--- config.mk ---
export PLATFORM = asap7
export DESIGN_NAME = key_click_decoder
export DESIGN_NICKNAME = d
export VERILOG_FILES = /design/src/rtl/key_click_decoder_pkg.sv /design/src/rtl/key_win_timer.sv /design/src/rtl/key_click_decoder.sv
export SDC_FILE = /design/constraint.sdc
export NUM_CORES = 1
export LEC_CHECK = 0
export BUFFER_PORTS_ARGS = -buffer_cell BUFx2_ASAP7_75t_R
export CORE_MARGIN = 1
export CORE_UTILIZATION = 55
export CORNER = WC
export CTS_CLUSTER_SIZE = 20
export DETAILED_ROUTE_END_ITERATION = 8
export GPL_TIMING_DRIVEN = 1
export PLACE_DENSITY = 0.77
export SYNTH_ARGS = -nofsm -noshare
export SYNTH_HDL_FRONTEND = slang
export SYNTH_SLANG_ARGS = --single-unit
--- constraint.sdc ---
# times in ps, capacitances in fF
create_clock -name sys_clk -period 563 [get_ports sys_clk]
set_input_delay 28.15 -clock sys_clk [delete_from_list [all_inputs] [get_ports sys_clk]]
set_output_delay 28.15 -clock sys_clk [all_outputs]
set_load 3 [all_outputs]
--- src/rtl/key_click_decoder_pkg.sv ---
// Shared definitions for the key path: state encodings and default timing constants.
// The key filter, click decoder and LED/mode stages all import this package.
package key_click_decoder_pkg;

    typedef enum logic {
        ST_IDLE = 1'b0,
        ST_WAIT = 1'b1
    } state_e;

    // 300 ms gesture window at 50 MHz, expressed as length minus one
    localparam int unsigned CNT_W_DEF      = 24;
    localparam logic [23:0] CNT_WIN_DEF    = 24'd14_999_999;
    localparam int unsigned MAX_CLICKS_DEF = 3;
    localparam int unsigned NUM_W_DEF      = 2;

endpackage

--- src/rtl/key_win_timer.sv ---
// Window counter with clear and enable; done is registered and high while win_cnt==CNT_WIN.
// Also suitable as a long-press timer.
module key_win_timer #(
    parameter int unsigned        CNT_W   = 24,
    parameter logic [CNT_W-1:0]   CNT_WIN = '1
) (
    input  logic clk,
    input  logic rst,
    input  logic clr,
    input  logic en,
    output logic done
);

    logic [CNT_W-1:0] win_cnt;
    logic [CNT_W-1:0] cnt_nxt;

    // Saturates at CNT_WIN so the count can never wrap
    always_comb begin
        cnt_nxt = win_cnt;
        if (clr)
            cnt_nxt = '0;
        else if (en && win_cnt != CNT_WIN)
            cnt_nxt = win_cnt + 1'b1;
    end

    // done is compared against the next value so it lines up with win_cnt
    always_ff @(posedge clk) begin
        if (rst) begin
            win_cnt <= '0;
            done    <= 1'b0;
        end else begin
            win_cnt <= cnt_nxt;
            done    <= (cnt_nxt == CNT_WIN);
        end
    end

endmodule

--- src/rtl/key_click_decoder.sv ---
// Groups debounced press pulses into single/double/triple click gestures.
// Emits a one-cycle click_valid with the press count held on click_num.
module key_click_decoder
    import key_click_decoder_pkg::*;
#(
    parameter int unsigned        CNT_W      = CNT_W_DEF,
    parameter logic [CNT_W-1:0]   CNT_WIN    = CNT_W'(CNT_WIN_DEF),
    parameter int unsigned        MAX_CLICKS = MAX_CLICKS_DEF,
    parameter int unsigned        NUM_W      = NUM_W_DEF
) (
    input  logic             sys_clk,
    input  logic             sys_rst,
    input  logic             key_flag,
    output logic             click_valid,
    output logic [NUM_W-1:0] click_num,
    output logic             busy
);

    state_e           state, state_nxt;
    logic [NUM_W-1:0] click_cnt, cnt_nxt;
    logic [NUM_W-1:0] num_nxt;
    logic             valid_nxt;
    logic             win_clr, win_en, win_done;

    key_win_timer #(
        .CNT_W   (CNT_W),
        .CNT_WIN (CNT_WIN)
    ) u_win (
        .clk  (sys_clk),
        .rst  (sys_rst),
        .clr  (win_clr),
        .en   (win_en),
        .done (win_done)
    );

    always_ff @(posedge sys_clk) begin
        if (sys_rst) begin
            state       <= ST_IDLE;
            click_cnt   <= '0;
            click_valid <= 1'b0;
            click_num   <= '0;
        end else begin
            state       <= state_nxt;
            click_cnt   <= cnt_nxt;
            click_valid <= valid_nxt;
            click_num   <= num_nxt;
        end
    end

    // A press always restarts the window, so it beats a coincident timeout
    always_comb begin
        state_nxt = state;
        cnt_nxt   = click_cnt;
        valid_nxt = 1'b0;
        num_nxt   = click_num;
        win_clr   = 1'b1;
        win_en    = 1'b0;
        unique case (state)
            ST_IDLE: begin
                if (key_flag) begin
                    state_nxt = ST_WAIT;
                    cnt_nxt   = NUM_W'(1);
                end
            end
            ST_WAIT: begin
                if (key_flag) begin
                    if (int'(click_cnt) + 1 == int'(MAX_CLICKS)) begin
                        valid_nxt = 1'b1;
                        num_nxt   = NUM_W'(MAX_CLICKS);
                        cnt_nxt   = '0;
                        state_nxt = ST_IDLE;
                    end else begin
                        cnt_nxt = click_cnt + 1'b1;
                    end
                end else if (win_done) begin
                    valid_nxt = 1'b1;
                    num_nxt   = click_cnt;
                    cnt_nxt   = '0;
                    state_nxt = ST_IDLE;
                end else begin
                    win_clr = 1'b0;
                    win_en  = 1'b1;
                end
            end
            default: state_nxt = ST_IDLE;
        endcase
    end

    assign busy = (state == ST_WAIT);

endmodule
# Word-level counts from Yosys, hierarchy flattened
# Index checks and enable logic that the tools add are counted.
[totals]
mem_bits_ro = 0
ramBits = 0
out_inout_bits = 4
word_cells = 43
mem_count = 0
input_bits = 3
latch_bits = 0
register_bits = 31
[op_classes]
div_mod_pow = 0
eq_ne = 6
magnitude_cmp = 0
shift = 0
n_mul = 0
reduce_logical = 5
n_bitwise = 1
mux = 22
addsub = 3
[ops]
columns = ["operator", "n"]
rows = [
  ["$mux 24", 2],
  ["$add 24x1->24 const B", 1],
  ["$eq 24x24->1 const B", 1],
  ["$ne 24x24->1 const B", 1],
  ["$mux 2", 7],
  ["$mux 1", 11],
  ["$pmux 2 s2", 1],
  ["$add 2x1->3 const B", 1],
  ["$eq 3x2->1 const B", 1],
  ["$ne 3x2->1 const B", 1],
  ["$reduce_and 3->1", 1],
  ["$add 2x1->2 const B", 1],
  ["$ne 2x1->1 const B", 1],
  ["$ne 2x2->1 const B", 1],
  ["$pmux 1 s2", 1],
  ["$reduce_and 2->1", 1],
  ["$reduce_bool 2->1", 1],
  ["$reduce_or 2->1", 1],
  ["$logic_and 1x1->1", 1],
  ["$not 1->1", 1],
]

# Logic depth before layout (Yosys ltp)
# Gate-level depths: netlist of the first run.
[depth]
word_depth = 7
ltp_mapped = 9
depth_no_buf = 7

# Cells and area by module
# From an unflattened synthesis of the first run, not the netlist that was laid out.
[hier_totals]
cells_unflattened = 206
area_unflattened_um2 = 25.282
[by_module_without_submodules]
columns = ["mod", "seq_area_each_um2", "n_inst", "area_per_inst_um2", "cells_each"]
rows = [
  ["key_win_timer", 7.290, 1, 20.456, 168],
  ["key_click_decoder", 1.750, 1, 4.826, 38],
]

# Worst setup path after synthesis of the first run
# No wires, ideal clock.
[synth_timing]
path_type = "register to register"
from = "reg u_win.win_cnt[1]"
to = "reg u_win.done"
period_less_slack_ps = 543.9
stages_incl_launch_ff = 10
t_required_ps = 533.0
path_slack_ps = 19.1
path_buffers = 2
arrival_ps = 514.0
setup_ps = 30.0
path_cell_list = "DFFHQNx1 -> OR4x1 -> BUFx6f -> OR3x1 -> BUFx6f -> NOR3x1 -> XOR2x2 -> OR4x1 -> OR4x1 -> NOR3x2"
[synth_between]
elab_chain_cells = 5
elab_cells_between_ends = 6
classes_between = "add/sub (1); eq/ne (2); mux (2); reduce/logical (1)"
[synth_rtl]
columns = ["item", "line", "source"]
rows = [
  ["from (decl)", "key_win_timer.sv:14", "logic [CNT_W-1:0] win_cnt;"],
  ["from (signal assigned)", "key_win_timer.sv:32", "win_cnt <= cnt_nxt;"],
  ["branches (longest 2 deep; another with $add 24x1->24)", "n/a", ""],
  ["$mux 24 (*)", "key_win_timer.sv:22", "else if (en && win_cnt != CNT_WIN)"],
  ["$mux 24 (*)", "key_win_timer.sv:20", "if (clr)"],
  ["$eq 24x24->1 (*)", "key_win_timer.sv:33", "done <= (cnt_nxt == CNT_WIN);"],
  ["to (signal assigned)", "key_win_timer.sv:33", ""],
  ["to (decl)", "key_win_timer.sv:11", "output logic done"],
]
# Mark *: on every way between the ends.
# A chain may end at the register's enable or synchronous reset.

# Worst setup path in the final report of the first run
[layout_timing]
from = "reg u_win.win_cnt[3]"
to = "reg u_win.done"
# Same word-level chain as after synthesis.

==> flow_summary.ini, run 1 <==
[clocking]
cts_buffers = 5
clk_pin_slew_ps = 48
clockRootBuffer = BUFx2
htreeDepth = 2
clockBufferDepth = 2
cts_sinks = 31
tritoncts = built
worstSkewPairLatency_ps = 77

[logic_synthesis]
synth_top_area_share_pct = 36.7
synth.largest_area_cell = DFFHQNx1
synth_cell_types = 25
synth_cells = 194
avgSynthCellArea_um2 = 0.127
syn_nets = 197
netlist_top_cells_area = DFFHQNx1 37%, OR3x1 7.1%, OR4x1 6.2%, NAND2x1 4.3%, AND2x2 3.9%
async_flop_share_pct = 0
yosysWarnings = 1
ys.flop_type = DFFHQNx1
yosysSeqAreaShare_pct = 36.7
syn_area_um2 = 24.7
synth_seq_cells = 31

[pwr]
ir_drop_mv = 0.642
p_per_area_nw_per_um2 = 3280
finalPower_uw = 91.0
p_leak_nw = 343

[place]
post-place-ws_ps = 17.3
dpl-instance-area_um2 = 26.9
place_inst = 255
io_buffers = 6
dp_hpwl_um = 358
routabilityCongestion = 0.519

[sta]
fin_skew_ps = 8.16
fin_crit_sh_pct = 98.3
tightestPinTransition_ps = 88.8
setup_viol = 0
fin_crit_ps = 554
hold_violations = 0
whs_ps = 10.7
rsz0062_at_grt = no
max-slew-margin-rel_pct = 72.2
max_freq_ghz = 1.81
fin_ws_ps = 9.33
slew_violations = 0
totalNegativeSetupSlack_ps = 0

[die]
num_rows = 24
core-area_um2 = 43.0
die_w_um = 8.70
dieArea_um2 = 75.6
initial_core_util_pct = 57.3
num_io_pins = 7
die_h_um = 8.70

[setup_path]
crit_type = reg2reg
cp_num_buf_inv = 1
cpMostUsedCell = OR4x1
cp.required_ps = 620
slowest_stage = DFFHQNx1
cp_top_family = simple AND/OR/NAND/NOR gates
worstPathMaxFanout = 9
critPathLaunchType = register
arrival_ps = 610
end_kind = register
max_stage_delay_ps = 96
cp_cell_sequence = OR4x1 -> BUFx2 -> OA21x2 -> OR5x1 -> OR4x1 -> OR4x1 -> OR3x1 -> NOR3x2

[route]
m2_length_um = 171
wl_um = 463
maxUsedRoutingLayer = M5
routedWlPerCell_um = 1.75
ant_nets = 0
route.m4.wl_um = 30
drt-pass1-iter-count = 2
wl_m3_um = 250
drt_first_iter_violations = 18
num_vias = 1763
drt-vias-per-instance = 6.65
drc_errors = 0

[run]
drv_cap = 0

[finish]
nets = 219
utilization_pct = 64.5
final_common_cell = DFFHQNx1
design_area_um2 = 27.8
finalNonFillerCells = 265
areaGrowthSynthToFinish_pct = 12.6
drive_above_1_share_pct = 35.5
n_antenna_cell = 0
fillers = 229
layout_common_cells = 31 x DFFHQNx1, 30 x BUFx2, 20 x INVx1, 20 x OR3x1, 15 x OR4x1

[global_routing]
grt_pass1_wl_um = 762
grt-ovfl-total = 0
grt_max_degree = 17
grt_use_total_pct = 7.88
grt_pass1_vias = 1733

[run_status]
status = finished clean

[worst_hold_path]
min_path_type = in2reg
==> power by group <==
group	leakage (nW)	switching (mW)	total (mW)	internal (mW)
sequential	78.7	0.000383	0.0518	0.0514
combinational	252	0.00256	0.00455	0.00174
clock	11.9	0.0186	0.0346	0.0160
==> cells in the mapped netlist (2+ instances only) <==
library cell and instances:
DFFHQNx1 31, INVx1 20, OR3x1 20, OR4x1 15, NAND2x1 12, AND2x2 11, AND3x1 9, NOR2x1 9
OR2x2 9, BUFx2 8, OA21x2 7, NOR3x1 6, OA211x2 6, XOR2x2 6, AND4x1 5, AO21x1 4
XNOR2x2 4, AOI21x1 2, BUFx6f 2, OAI21x1 2, OR5x1 2
==> metal layers <==
layer,GRT usage (%),vias up
M4,2.43,19
M2,15.8,945
M7,0,-
M5,2.32,0
M1,-,712
M6,0,0
M3,17.3,87
==> final timing paths <==
check | startpoint | slack, ps | cells past startpoint | end
max reg2reg | u_win.win_cnt[3] | 9 | 8 | u_win.done
max | u_win.win_cnt[3] | 9 | 8 | u_win.done
min reg2reg | u_win.win_cnt[18] | 96 | 1 | u_win.win_cnt[18]
min | key_flag | 11 | 2 | busy
==> worst reg2reg max path, stage delays in order, from the launching register on <==
cell and delay [ps]:
DFFHQNx1 96, OR4x1 71, BUFx2 53, OA21x2 43, OR5x1 80, OR4x1 62, OR4x1 56, OR3x1 57
NOR3x2 18
==> cell type report <==
type                    instances  area [µm²]  area share [%]
multi-input cells             133        13.9            49.9
flip-flops and latches         31        9.04            32.6
repair buffers                 25        1.82            6.57
well taps                      48        1.40            5.04
inverters                      20       0.875            3.15
clock buffers                   7       0.685            2.47
clock inverters                 1      0.0729           0.263
==> registers in the layout, indices dropped and copies added, names as in the netlist <==
| name | flops |
|---|---|
| click_num | 2 |
| busy | 1 |
| click_valid | 1 |
| click_cnt | 2 |
| u_win.done | 1 |
| u_win.win_cnt | 24 |
==> logic make-up (layout without fill, tap and decap cells) <==
group / count (synthesis) / in the layout / synth area share, %
xor+xnor: 10 / 10 / 6.51
flops: 31 / 31 / 36.7
buf+inv: 30 / 53 / 7.10
compound gates: 23 / 23 / 10.1
simple gates: 100 / 100 / 39.6
==> repair_timing <==
action                                 4_1_cts  5_1_grt
endpoints found under the hold margin        6        0
hold buffers                                 1        0
setup endpoints to repair                    0        1
gates resized for setup                      0        0
setup buffers                                0        1
No activity file was read; power rests on OpenSTA's default activity.
==> run 2: changes to the inputs <==
--- a/config.mk
+++ b/config.mk
@@ -6,6 +6,7 @@
 export NUM_CORES = 1
 export LEC_CHECK = 0
 export BUFFER_PORTS_ARGS = -buffer_cell BUFx2_ASAP7_75t_R
+export CORE_ASPECT_RATIO = 1.4
 export CORE_MARGIN = 1
 export CORE_UTILIZATION = 55
 export CORNER = WC
==> flow_summary.ini, run 2 (synthesis gave the netlist of run 1 again) <==
[run_status]
status = finished clean

[die]
initial_core_util_pct = 56.1
dieArea_um2 = 76.0
num_io_pins = 7
core-area_um2 = 44.0
num_rows = 29
die_h_um = 9.92
die_w_um = 7.66

[sta]
fin_crit_sh_pct = 96.6
totalNegativeSetupSlack_ps = 0
rsz0062_at_grt = no
max-slew-margin-rel_pct = 70.3
setup_viol = 0
max_freq_ghz = 1.84
tightestPinTransition_ps = 95.0
slew_violations = 0
fin_skew_ps = 8.07
fin_crit_ps = 544
whs_ps = 12.3
hold_violations = 0

[route]
drc_errors = 0
drt-pass1-iter-count = 2
drt_first_iter_violations = 34
drt-vias-per-instance = 6.48
ant_nets = 0
wl_um = 463
routedWlPerCell_um = 1.68
num_vias = 1782

[global_routing]
grtUsagem3_pct = 19.6
grt_pass1_wl_um = 759
grt_pass1_vias = 1741
grt_use_total_pct = 7.88
grtUsagem2_pct = 13.3
grt_max_degree = 17
grt.busiest_layer = M3
grtUsagem4_pct = 2.02
grt-ovfl-total = 0

[worst_hold_path]
min_path_type = in2reg

[setup_path]
cp.required_ps = 620
arrival_ps = 600
max_stage_delay_ps = 97
cp_cell_sequence = OR4x1 -> OR3x1 -> BUFx2 -> XOR2x2 -> OR4x1 -> OR4x1 -> OR3x1 -> NOR3x2
crit_path_end = u_win.done
r2r_start = u_win.win_cnt[3]
worstPathMaxFanout = 8
r2r-end = u_win.done
rrSetupSlack_ps = 19
critPathLaunchType = register
end_kind = register
startpoint = u_win.win_cnt[3]
path_depth = 8
slowest_stage = DFFHQNx1
crit_type = reg2reg
rr_worst_depth = 8
cp_num_buf_inv = 1
cp_top_family = simple AND/OR/NAND/NOR gates
cpMostUsedCell = OR4x1

[finish]
final_common_cell = DFFHQNx1
largest-register = u_win.win_cnt
layout_common_cells = 31 x DFFHQNx1, 30 x BUFx2, 20 x INVx1, 20 x OR3x1, 15 x OR4x1
largest_reg_flops = 24
n_antenna_cell = 0
utilization_pct = 63.8
largest_registers = u_win.win_cnt x24, click_cnt x2, click_num x2
drive_above_1_share_pct = 35.5
nets = 219
areaGrowthSynthToFinish_pct = 13.8
design_area_um2 = 28.1
fillers = 243

[clocking]
worstSkewPairLatency_ps = 78
tritoncts = built
clockBufferDepth = 2
cts_buffers = 5
cts_sinks = 31
clk_pin_slew_ps = 46
cts_resized = 0
htreeDepth = 2
clockRootBuffer = BUFx2

[run]
drv_cap = 0

[pwr]
ir_drop_mv = 1.41
p_per_area_nw_per_um2 = 3220
p_leak_nw = 343
combPwrFrac_pct = 5.1
finalPower_uw = 90.3
power.switching_uw = 20.8
sequentialPowerShare_pct = 57.4
clock_power_share_pct = 37.5
p_int_uw = 69.1
p_sw_share_pct = 23.1

[place]
dp_hpwl_um = 370
routabilityCongestion = 0.532
dpl-instance-area_um2 = 27.2
io_buffers = 6
run 2: metal layers:
metal	wire length [µm]	vias up
M7	0	-
M6	0	0
M5	9	2
M4	32	13
M3	279	92
M2	141	963
M1	-	712
run 2: repair_timing:
item,in CTS,in global routing
endpoints found under the hold margin,6,0
setup buffers,0,0
hold buffers,1,0
run 2: worst min-delay path by stage:
stage,start,end,slack (ps),depth (start not counted)
floorplan,sys_rst,u_win.win_cnt[15],71,2
global placement,sys_rst,u_win.win_cnt[23],82,2
finish,key_flag,busy,12,2
CTS,key_flag,busy,9,2
detailed placement,sys_rst,u_win.win_cnt[23],83,2
global route,key_flag,busy,6,2
run 2: worst register-to-register path: cells and delay by family, from the launching register on:
kind / cells / stage delay [ps]
XOR/XNOR: 1 / 50
buffers and inverters: 1 / 58
flip-flops: 1 / 97
AND/OR/NAND/NOR: 6 / 319
run 2: area by class of cell:
| class | count | area [µm²] | share of cell area [%] |
|---|---|---|---|
| clock buffer | 7 | 0.685 | 2.44 |
| clock inverter | 1 | 0.0729 | 0.260 |
| inverter | 20 | 0.875 | 3.12 |
| multi-input combinational | 133 | 13.9 | 49.4 |
| sequential | 31 | 9.04 | 32.2 |
| tap | 58 | 1.69 | 6.03 |
| timing repair buffer | 25 | 1.82 | 6.50 |
run 2: power by group through the flow:
stage | Sequential [mW] | Clock [mW] | Combinational [mW]
CTS | 0.0518 | 0.0344 | 0.00455
global route | 0.0518 | 0.0357 | 0.00476
finish | 0.0519 | 0.0339 | 0.00456
floorplan | 0.0541 | 0 | 0.00377
global placement | 0.0541 | 0 | 0.00439
detailed placement | 0.0541 | 0 | 0.00445
run 2: stage by stage:
stage,setup slack [ps],cells
after global placement,30.6,266
after global routing,8.70,275
after CTS,23.7,275
after detailed placement,27.2,266
after floorplan,19.1,194
final,19.2,275
==> run 3: changes to the inputs <==
--- a/config.mk
+++ b/config.mk
@@ -16,4 +16,6 @@
 export PLACE_DENSITY = 0.77
 export SYNTH_ARGS = -nofsm -noshare
 export SYNTH_HDL_FRONTEND = slang
+export SYNTH_HIERARCHICAL = 1
+export SYNTH_MINIMUM_KEEP_SIZE = 0
 export SYNTH_SLANG_ARGS = --single-unit
==> flow_summary.ini, run 3 <==
[run_status]
status = complete, but fails checks
violations = negative setup slack

[logic_synthesis]
avgSynthCellArea_um2 = 0.123
synth_seq_cells = 31
yosysMostFrequentCell = INVx1
synth.largest_area_cell = DFFHQNx1
async_flop_share_pct = 0
synth_cell_types = 31
ys.flop_type = DFFHQNx1
yosysWarnings = 33
synthAdderAreaFrac_pct = 0
synthSimpleGateAreaFrac_pct = 38.7
netlist_top_cells_area = DFFHQNx1 36%, INVx1 5.5%, OR4x1 5.2%, OR3x1 5.2%, XNOR2x2 5.1%
yosysSeqAreaShare_pct = 35.8
syn_nets = 209
synth_comb_area_leader = simple AND/OR/NAND/NOR gates
netlist_top_cells_count = 32 x INVx1, 31 x DFFHQNx1, 15 x OR3x1
synth_top_area_share_pct = 35.8
syn_area_um2 = 25.3
synth-xor-area-share_pct = 7.04
synth_cells = 206
synth_compound_area_share_pct = 9.57

[clocking]
cts_buffers = 5
cts_resized = 0
clk_pin_slew_ps = 50
tritoncts = built
clockBufferDepth = 2
cts_sinks = 31
htreeDepth = 2
clockRootBuffer = BUFx2
worstSkewPairLatency_ps = 77

[sta]
fin_skew_ps = 8.39
tightestPinTransition_ps = 172
fin_ws_ps = -2.35
slew_violations = 0
whs_ps = 25.7
setup_viol = 1
fin_crit_ps = 565
max_freq_ghz = 1.77
hold_violations = 0
max-slew-margin-rel_pct = 46.2
fin_crit_sh_pct = 100
rsz0062_at_grt = yes

[finish]
utilization_pct = 66.9
largest_reg_flops = 24
nets = 241
fillers = 245
areaGrowthSynthToFinish_pct = 17.4
largest-register = u_win/win_cnt
layout_common_cells = 38 x BUFx2, 31 x DFFHQNx1, 30 x INVx1
final_common_cell = BUFx2
drive_above_1_share_pct = 34.3
largest_registers = u_win/win_cnt x24, click_cnt x2, click_num x2
n_antenna_cell = 0

[pwr]
clock_power_share_pct = 42.3
sequentialPowerShare_pct = 52.0
power.switching_uw = 21.3
ir_drop_mv = 1.57
combPwrFrac_pct = 5.7
p_sw_share_pct = 21.4
p_int_uw = 77.9
p_leak_nw = 371
p_per_area_nw_per_um2 = 3350

[setup_path]
crit_type = reg2reg
slowest_stage = OR4x1
arrival_ps = 627
cp_cell_sequence = INVx1 -> OR3x1 -> INVx2 -> INVx3 -> OR4x1 -> OR3x1 -> XOR2x2 -> AND5x1 -> AND5x1 -> AND4x2
cp_top_family = simple AND/OR/NAND/NOR gates
max_stage_delay_ps = 85
cp_num_buf_inv = 3
worstPathMaxFanout = 7
end_kind = register
critPathLaunchType = register
cp.required_ps = 625

[place]
dp_hpwl_um = 355
routabilityCongestion = 0.541
io_buffers = 6

[global_routing]
grt_pass1_wl_um = 767
grt_use_total_pct = 7.60
grt-ovfl-total = 0
grt_max_degree = 17
grt_pass1_vias = 1786

[die]
core-area_um2 = 44.4
dieArea_um2 = 77.5
initial_core_util_pct = 56.9
die_h_um = 10.0
num_rows = 29
die_w_um = 7.73
num_io_pins = 7

[run]
drv_cap = 0

[route]
ant_nets = 0
drt-pass1-iter-count = 2
drc_errors = 0
route.m4.wl_um = 27
wl_m3_um = 266
m2_length_um = 156
drt-vias-per-instance = 6.34
drt_first_iter_violations = 32
num_vias = 1883
routedWlPerCell_um = 1.55
wl_um = 461

[worst_hold_path]
min_path_type = in2reg
run 3: changes by cell type after synthesis, sizes merged, moves of 4 or more:
cell,before,now
XOR2,6,2
XNOR2,4,9
AND3,9,13
INV,20,33
NOR3,7,3
OR3,20,15
AND4,5,9
run 3: worst reg2reg max path: stages (launching register included):
cell	delay, ps
DFFHQNx1	82
INVx1	18
OR3x1	53
INVx2	21
INVx3	12
OR4x1	85
OR3x1	58
XOR2x2	53
AND5x1	60
AND5x1	60
AND4x2	48
run 3: final cells by class:
type                       count  area [µm²]  share of cell area, %
multi-input combinational    133        14.0                   47.1
sequential                    31        9.04                   30.5
timing repair buffer          34        2.49                   8.40
tap                           58        1.69                   5.70
inverter                      33        1.50                   5.06
clock buffer                   8       0.977                   3.29
run 3: logic make-up after synthesis:
kind of cell	count (synthesis)
compound gates	21
xor+xnor	11
buf+inv	42
flops	31
simple gates	101
run 3: power groups by stage:
stage | clock [mW] | combinational, mW | sequential, mW
2_1_floorplan | 0 | 0.00462 | 0.0541
3_3_place_gp | 0 | 0.00538 | 0.0540
3_5_place_dp | 0 | 0.00550 | 0.0540
4_1_cts | 0.0425 | 0.00550 | 0.0518
5_1_grt | 0.0439 | 0.00596 | 0.0518
6_report | 0.0421 | 0.00571 | 0.0518
run 3: final timing paths:
kind | start | to | cells after the start | slack (ps)
hold reg to reg | click_num[0] | click_num[0] | 1 | 90
hold / removal | sys_rst | click_num[0] | 3 | 26
setup reg to reg | u_win/done | u_win/done | 10 | -2
setup / recovery | u_win/done | u_win/done | 10 | -2
run 3: timing repair:
| item | CTS | global route |
|---|---|---|
| endpoints found under the hold margin | 0 | 1 |
| setup buffers | 0 | 4 |
| endpoints found under the setup margin | 1 | 1 |
| pin swaps | 1 | 11 |
| hold buffers | 0 | 1 |
| gates cloned | 0 | 0 |
run 3: routing by layer:
layer | GRT usage, % | part of all wire (%) | vias to the layer above
M4 | 1.67 | 5.9 | 15
M1 | - | - | 765
M5 | 2.74 | 2.6 | 0
M3 | 17.2 | 58 | 89
M6 | 0 | 0 | 0
M7 | 0 | 0 | -
M2 | 14.9 | 34 | 1014
run 3: through the flow:
| step | cell area (µm²) | total power, mW | setup slack (ps) | cells | TNS [ps] |
|---|---|---|---|---|---|
| global placement | 28.3 | 0.0593 | 5.47 | 284 | 0 |
| floorplan | 25.4 | 0.0587 | -43.6 | 206 | -43.6 |
| finish | 29.7 | 0.0996 | -2.35 | 297 | -2.35 |
| detailed placement | 28.3 | 0.0595 | -0.754 | 284 | -0.754 |
| global route | 29.7 | 0.102 | -15.2 | 297 | -15.2 |
| CTS | 29.3 | 0.0998 | 3.99 | 292 | 0 |
